`src/rtl/cic_decim_ctrl.sv`:
```
// Sequencer for the order-3 CIC decimator: derives clk_dec, captures and scales
// one filter output per decimated period, and hands samples downstream via a 2-entry buffer.
module cic_decim_ctrl #(
  parameter  int IN_W   = 16,
  parameter  int M_MAX  = 64,
  parameter  int M_INIT = 64,
  parameter  int OUT_W  = 16,
  parameter  int WARMUP = 6,
  localparam int CIC_W  = IN_W + $clog2(M_MAX**3),
  localparam int RW     = $clog2(M_MAX+1),
  localparam int SW     = $clog2(CIC_W)
) (
  input  logic             clk_in,
  input  logic             reset,
  input  logic [RW-1:0]    cfg_ratio,
  input  logic [SW-1:0]    cfg_shift,
  input  logic             cfg_load,
  output logic             cfg_busy,
  output logic             cfg_err,
  output logic             clk_dec,
  input  logic [CIC_W-1:0] cic_out,
  output logic [OUT_W-1:0] m_data,
  output logic             m_valid,
  input  logic             m_ready,
  output logic             sat,
  output logic             ovf,
  input  logic             flag_clr
);

  localparam int WW = $clog2(WARMUP+1);
  localparam logic signed [CIC_W-1:0] P_MAX = CIC_W'((2**(OUT_W-1)) - 1);
  localparam logic signed [CIC_W-1:0] P_MIN = ~P_MAX;

  logic [RW-1:0]    r_cnt;
  logic [RW-1:0]    r_ratio;
  logic [RW-1:0]    r_pend_val;
  logic             r_pend;
  logic             r_err;
  logic             r_clk_dec;
  logic [WW-1:0]    r_warm;
  logic [1:0]       r_level;
  logic [OUT_W-1:0] r_head;
  logic [OUT_W-1:0] r_tail;
  logic             r_sat;
  logic             r_ovf;

  logic                    w_wrap;
  logic                    w_apply;
  logic [RW-1:0]           w_ratio_nxt;
  logic [RW-1:0]           w_cnt_nxt;
  logic [RW:0]             w_half;
  logic                    w_legal;
  logic                    w_cap;
  logic                    w_push;
  logic                    w_pop;
  logic signed [CIC_W-1:0] w_shifted;
  logic                    w_hi;
  logic                    w_lo;
  logic [OUT_W-1:0]        w_sample;

  always_comb begin
    w_wrap      = (r_cnt == r_ratio - RW'(1));
    w_apply     = w_wrap && r_pend;
    w_ratio_nxt = w_apply ? r_pend_val : r_ratio;
    w_cnt_nxt   = w_wrap ? '0 : r_cnt + RW'(1);
    // High phase is ceil(R/2) counts, evaluated against the ratio in force after this edge
    w_half      = ({1'b0, w_ratio_nxt} + (RW+1)'(1)) >> 1;
    w_legal     = (cfg_ratio >= RW'(4)) && (cfg_ratio <= RW'(M_MAX));
    w_cap       = (r_cnt == RW'(2));
    w_push      = w_cap && (r_warm == '0);
    w_pop       = (r_level != 2'd0) && m_ready;
    w_shifted   = $signed(cic_out) >>> cfg_shift;
    w_hi        = (w_shifted > P_MAX);
    w_lo        = (w_shifted < P_MIN);
    if (w_hi)
      w_sample = {1'b0, {(OUT_W-1){1'b1}}};
    else if (w_lo)
      w_sample = {1'b1, {(OUT_W-1){1'b0}}};
    else
      w_sample = w_shifted[OUT_W-1:0];
  end

  always_ff @(posedge clk_in or posedge reset) begin
    if (reset) begin
      r_cnt     <= '0;
      r_ratio   <= RW'(M_INIT);
      r_clk_dec <= 1'b1;
    end else begin
      r_cnt     <= w_cnt_nxt;
      r_ratio   <= w_ratio_nxt;
      r_clk_dec <= ({1'b0, w_cnt_nxt} < w_half);
    end
  end

  always_ff @(posedge clk_in or posedge reset) begin
    if (reset) begin
      r_pend     <= 1'b0;
      r_pend_val <= '0;
      r_err      <= 1'b0;
    end else begin
      r_err <= cfg_load && !w_legal;
      // A legal load in the wrap cycle re-arms for the following wrap
      if (cfg_load && w_legal) begin
        r_pend     <= 1'b1;
        r_pend_val <= cfg_ratio;
      end else if (w_apply) begin
        r_pend <= 1'b0;
      end
    end
  end

  always_ff @(posedge clk_in or posedge reset) begin
    if (reset)
      r_warm <= WW'(WARMUP);
    else if (w_apply)
      r_warm <= WW'(WARMUP);
    else if (w_cap && (r_warm != '0))
      r_warm <= r_warm - WW'(1);
  end

  always_ff @(posedge clk_in or posedge reset) begin
    if (reset) begin
      r_level <= 2'd0;
      r_head  <= '0;
      r_tail  <= '0;
    end else begin
      unique case ({w_push, w_pop})
        2'b10: begin
          if (r_level == 2'd0) begin
            r_head  <= w_sample;
            r_level <= 2'd1;
          end else if (r_level == 2'd1) begin
            r_tail  <= w_sample;
            r_level <= 2'd2;
          end
        end
        2'b01: begin
          r_head  <= r_tail;
          r_level <= r_level - 2'd1;
        end
        2'b11: begin
          if (r_level == 2'd1) begin
            r_head <= w_sample;
          end else begin
            r_head <= r_tail;
            r_tail <= w_sample;
          end
        end
        default: ;
      endcase
    end
  end

  always_ff @(posedge clk_in or posedge reset) begin
    if (reset) begin
      r_sat <= 1'b0;
      r_ovf <= 1'b0;
    end else begin
      if (w_push && (w_hi || w_lo))
        r_sat <= 1'b1;
      else if (flag_clr)
        r_sat <= 1'b0;
      if (w_push && !w_pop && (r_level == 2'd2))
        r_ovf <= 1'b1;
      else if (flag_clr)
        r_ovf <= 1'b0;
    end
  end

  assign cfg_busy = r_pend;
  assign cfg_err  = r_err;
  assign clk_dec  = r_clk_dec;
  assign m_data   = r_head;
  assign m_valid  = (r_level != 2'd0);
  assign sat      = r_sat;
  assign ovf      = r_ovf;

endmodule

```
`config.mk`:
```
export PLATFORM = asap7
export DESIGN_NAME = cic_decim_ctrl
export DESIGN_NICKNAME = d
export VERILOG_FILES = /design/src/rtl/cic_decim_ctrl.sv
export SDC_FILE = /design/constraint.sdc
export NUM_CORES = 1
export LEC_CHECK = 0
export BUFFER_PORTS_ARGS = -buffer_cell BUFx2_ASAP7_75t_R
export CORE_MARGIN = 0.5
export CORE_UTILIZATION = 42
export CORNER = BC
export DETAILED_ROUTE_END_ITERATION = 16
export GPL_ROUTABILITY_DRIVEN = 0
export PLACE_DENSITY = 0.7
export SETUP_SLACK_MARGIN = 2.0
export SYNTH_ARGS = -nofsm -noshare
export SYNTH_HDL_FRONTEND = slang
export SYNTH_SLANG_ARGS = --single-unit
```
`constraint.sdc`:
```
# times in ps, capacitances in fF
create_clock -name clk_in -period 290 [get_ports clk_in]
set_clock_uncertainty 5 [all_clocks]
set_input_delay 43.5 -clock clk_in [delete_from_list [all_inputs] [get_ports clk_in]]
set_output_delay 43.5 -clock clk_in [all_outputs]
set_load 2 [all_outputs]
```
Yosys cells after proc, flatten, opt, wreduce, memory -nomap -nowiden
Cells that the tools add are included.
{"block": "totals", "register_bits": 63, "output_inout_bits": 22, "wordCells": 81, "in_bits": 52}
{"block": "classes", "n_shift": 1, "eq_ne": 11, "magnitude_cmp": 5, "muxes": 20, "addsub": 5, "reduce_logical": 27}
{"cell": "$mux 16", "n": 6}
{"cell": "$pmux 16 s3", "n": 1}
{"cell": "$gt 34x16->1 const B", "n": 1}
{"cell": "$lt 34x16->1 const B", "n": 1}
{"cell": "$sshr 34x6->34", "n": 1}
{"cell": "$pmux 16 s2", "n": 1}
{"cell": "$mux 7", "n": 2}
{"cell": "$reduce_bool 2->1", "n": 7}
{"cell": "$logic_and 1x1->1", "n": 10}
{"cell": "$add 7x1->8 const B", "n": 1}
{"cell": "$add 7x1->7 const B", "n": 1}
{"cell": "$eq 7x2->1 const B", "n": 1}
{"cell": "$eq 7x7->1", "n": 1}
{"cell": "$ge 7x3->1 const B", "n": 1}
{"cell": "$le 7x7->1 const B", "n": 1}
{"cell": "$lt 7x7->1", "n": 1}
{"cell": "$sub 7x1->7 const B", "n": 1}
{"cell": "$eq 2x2->1 const B", "n": 3}
{"cell": "$mux 3", "n": 2}
{"cell": "$ne 2x2->1 const B", "n": 3}
{"cell": "$reduce_bool 3->1", "n": 2}
{"cell": "$mux 1", "n": 5}
{"cell": "$eq 2x1->1 const B", "n": 2}
{"cell": "$mux 2", "n": 2}
{"cell": "10 further kinds", "n": 12}

Depth between registers and ports, before layout
{"block": "logic_depth", "depth_word": 7, "mapped_depth": 14}

Worst setup path after synthesis
OpenSTA, ideal clock, no wires.
{"block": "synth_timing", "path_type": "reg-to-reg", "start": "register r_ratio[0]", "end": "register r_clk_dec (netlist: clk_dec)", "setup_time_ps": 15.0, "t_arrival_ps": 310.9, "slack_ps": -40.9, "n_path_buf": 0, "stages_incl_launch_ff": 11, "period_less_slack_ps": 330.9, "required_ps": 270.0, "cell_sequence": "DFFASRHQNx1 AND4x1 XNOR2x2 AO21x1 AO221x1 OR4x1 AO221x1 OR4x1 OA221x2 AO221x1 OAI21x1"}
{"block": "synth_between", "elab_chain_len": 6, "word_cells_on_any_way": 7, "cone_classes": "2 x add/sub; 1 x order compare; 1 x eq/ne; 2 x mux; 1 x reduce/logical"}
{"element": "start: declaration", "line": "35", "rtl": "logic [RW-1:0] r_ratio;"}
{"element": "start signal: assignment", "line": "86", "rtl": "r_ratio <= RW'(M_INIT);"}
{"element": "start signal: assignment", "line": "90", "rtl": "r_ratio <= w_ratio_nxt;"}
{"element": "$sub 7x1->7", "line": "62", "rtl": "w_wrap = (r_cnt == r_ratio - RW'(1));"}
{"element": "$eq 7x7->1", "line": "62"}
{"element": "$logic_and 1x1->1", "line": "63", "rtl": "w_apply = w_wrap && r_pend;"}
{"element": "$mux 7", "line": "64", "rtl": "w_ratio_nxt = w_apply ? r_pend_val : r_ratio;"}
{"element": "$add 7x1->8", "line": "67", "rtl": "w_half = ({1'b0, w_ratio_nxt} + (RW+1)'(1)) >> 1;"}
{"element": "$lt 7x7->1 (*)", "line": "91", "rtl": "r_clk_dec <= ({1'b0, w_cnt_nxt} < w_half);"}
{"element": "end signal: assignment", "line": "91"}
{"element": "end: declaration", "line": "39", "rtl": "logic r_clk_dec;"}
Every way passes the cells marked *; elsewhere a longest branch is shown, timed or not.
A chain may end at the register's enable or synchronous reset.

Worst setup path in the final report
{"block": "layout_timing", "start": "register r_ratio[1]", "end": "register r_clk_dec (netlist: clk_dec)"}
The elaborated chain is that of the path after synthesis.

==> metrics.md <==
| Metric | Value |
|---|---|
| Core ar. | `215 µm²` |
| DR WL M3 | `slightly above 1 mm` |
| Async S/R FF share, synth | `between 90% and 100%` |
| Worst setup margin | `-38.3 ps` |
| Type of origin of the critical path | `flip-flop` |
| N_diodes | `0` |
| M2 Wirelength | `830 µm` |
| Post-Layout Cell Count | `roughly 1,100` |
| Slew margin rel. | `63.1%` |
| RSZ-0062 raised after global routing | `yes` |
| Port Buf Inserts | `between 70 and 80` |
| Dpl cell area | `110 µm²` |
| Fraction of layout cells with a size suffix above 1 | `between 40% and 50%` |
| # IOs | `74` |
| Fin. max-slew vios | `0` |
| Count of final setup violators | `1` |
| GRT Total Usage | `under 10%` |
| Number of nets with antenna violations after routing | `0` |
| # placed instances | `around 1,100` |
| Total congestion overflow | `0` |
| Drt wl/cell | `roughly 1.9 µm` |
| Final min period | `around 330 ps` |
| Ys Warns | `1` |
| Final Hold Slack | `a little under 6 ps` |
| Setup TNS | `-38.3 ps` |
| Count of cell types in the netlist | `42` |
| Detailed placement HPWL | `1.63 mm` |
| First-pass GRT wire length | `around 3.3 mm` |
| Wire length on M4 | `roughly 140 µm` |
| Num CTS Buffers | `9` |
| Predominant post-synthesis flop cell | `DFFASRHQNx1` |
| Final hold vios | `0` |
| Mapped Cells | `between 700 and 800` |
| FP Rows | `54` |
| Drt initial violations | `about 230` |
| Vias in the first global route | `~7,000` |
| Outcome | `finished, violations left` |
| Drt via density | `a little over 7` |
| Syn Std Cell Area | `~92 µm²` |
| CTS max path bufs | `2` |
| Root Driver | `BUFx4` |
| Crit path DAT | `between 300 and 400 ps` |
| Failing checks | `setup timing` |
| Crit path kind | `reg -> reg` |
| Die height | `15.8 µm` |
| Storage element area | `roughly 24 µm²` |
| P_leak | `71.3 nW` |
| Nets | `1,027` |
| Clock transition at path regs | `~17 ps` |
| # clock sinks | `63` |
| Drt drc | `0` |
| Most common cell after layout, fill and taps aside | `BUFx3` |
| CTS tree | `built` |
| Total power | `~1.1 mW` |
| Final instance area | `around 110 µm²` |
| CP max FO | `7` |
| Largest net degree at the start of global routing | `35` |
| DRT Pass-1 Iters | `4` |
| HP Class | `in -> reg` |
| Place WS | `-46.6 ps` |
| Fillers | `approximately 1,200` |
| Final core occ | `between 50% and 60%` |
| Area growth, synth to finish | `22.1%` |
| Initial Utilization | `a little over two fifths` |
| Seq/Total Area, Yosys | `between 20% and 30%` |
| Commonest non-fill, non-tap cells in the layout | `BUFx3, INVx1, BUFx2` |
| Crit share post-route | `113%` |
| Average cell area after synthesis | `approximately 0.12 µm²` |
| Worst-Margin Slew | `about 120 ps` |
| Clock Latency Late Sink | `around 46 ps` |
| Peak supply drop | `between 4 and 5 mV` |
| Crit path required time | `around 320 ps` |
| Die Span X | `15.8 µm` |
| Multi-input gate area | `59.8 µm²` |
| Fmax | `roughly 3000 MHz` |
| Detailed-route wire length | `roughly 2 mm` |
| H-tree levels | `3` |
| Die area | `between 200 and 250 µm²` |
| CP endpoint kind | `flip-flop` |
| Max-cap violations | `0` |
| Seq cells post-synth | `63` |
| Vias | `~7,900` |
| PD cells | `about 9900 mW/mm²` |
==> worst paths after layout <==
path	start	end	slack, ps	cells past startpoint
setup / recovery	r_ratio[1]$_DFF_PP0_	clk_dec$_DFF_PP1_	-38	11
hold / removal	cfg_ratio[1]	r_pend_val[1]$_DFFE_PP0P_	6	2
hold reg to reg	m_data[14]$_DFFE_PP0P_	m_data[14]$_DFFE_PP0P_	34	1
max in group asynchronous	reset	m_data[1]$_DFFE_PP0P_	198	3
setup reg to reg	r_ratio[1]$_DFF_PP0_	clk_dec$_DFF_PP1_	-38	11
min in group asynchronous	reset	m_data[2]$_DFFE_PP0P_	14	2
==> kinds of logic (layout without fill, tap and decap cells) <==
kind of cell / after synthesis / after routing / synth area share (%)
AO/OA/AOI/OAI: 304 / 305 / 39.0
AND/OR/NAND/NOR: 237 / 237 / 23.5
buffers and inverters: 142 / 300 / 9.36
flip-flops: 63 / 63 / 25.9
XOR/XNOR: 12 / 12 / 2.11
other: 1 / 63 / 0.0475
==> synth_stat cells (2+ instances only) <==
library cell  number  area (µm²)
OR4x1             11        1.12
INVx1             80        3.50
OR3x1             57        4.99
NAND2x1           60        5.25
XOR2x2             5       0.802
AO21x1            58        5.07
AND2x4             2       0.292
OA211x2           73        8.51
AO221x1           12        1.75
NOR2x1            19        1.66
AND2x2            39        3.41
AND3x1            18        1.57
OAI21x1           15        1.75
NAND3x1            5       0.802
XNOR2x2            6       0.962
BUFx3              2       0.175
AOI22x1            6       0.875
OA222x2            2       0.350
BUFx2             51        3.72
OA21x2            67        6.84
BUFx6f             5       0.729
OA22x2            16        2.33
AO32x1             5       0.583
AOI21x1           25        2.92
NAND2x2            2       0.292
OR2x2             16        1.40
OA33x2             6       0.875
AND4x1             6       0.612
DFFASRHQNx1       63        23.9
AOI211x1           4       0.700
AO31x2             9        2.10
AO211x2            3       0.700
INVx2              2       0.117
==> flip-flops by register name (all words and copies together), names as in the netlist <==
name / cells
r_pend_val: 7
r_warm: 3
cfg_err: 1
cfg_busy: 1
clk_dec: 1
r_tail: 16
ovf: 1
sat: 1
m_data: 16
r_ratio: 7
r_cnt: 7
r_level: 2
==> power breakdown <==
group          internal (mW)  total [mW]  switching, mW  leakage [nW]
combinational          0.258       0.518          0.259          62.4
clock                  0.128       0.255          0.127          1.39
sequential             0.313       0.341         0.0283          7.52
==> critical path, cell delays in order (launching register included) <==
cell	delay, ps
DFFASRHQNx1	52
BUFx3	20
XNOR2x1	17
OR3x1	22
AO21x1	18
AO221x2	35
OA21x2	22
AO221x2	31
OR4x1	28
OA221x2	28
AO221x1	24
OAI21x1	11
==> routing by layer <==
metal	share of wire [%]	up-vias	global-route usage, %
M1	-	3106	-
M2	40	4338	24.7
M3	50	399	20.3
M4	7.0	56	1.27
M5	2.2	0	2.13
M6	0	0	0
M7	0	-	0
==> final cells by class <==
cell class | count | area share, %
clock buffer | 12 | 1.28
clock inverter | 4 | 0.298
inverter | 82 | 3.24
multi-input combinational | 554 | 53.2
sequential | 63 | 21.3
tap | 108 | 2.80
tie | 63 | 2.45
timing repair buffer | 202 | 15.4
==> timing repair <==
item / 4_1_cts / 5_1_grt
pin swaps: 1 / 4
hold endpoints to repair: 1 / 0
resized for setup: 2 / 4
cloned: 1 / 2
setup endpoints to repair: 5 / 13
hold buffers: 1 / 0
setup buffers: 1 / 4
No activity file was read; power rests on OpenSTA's default activity.
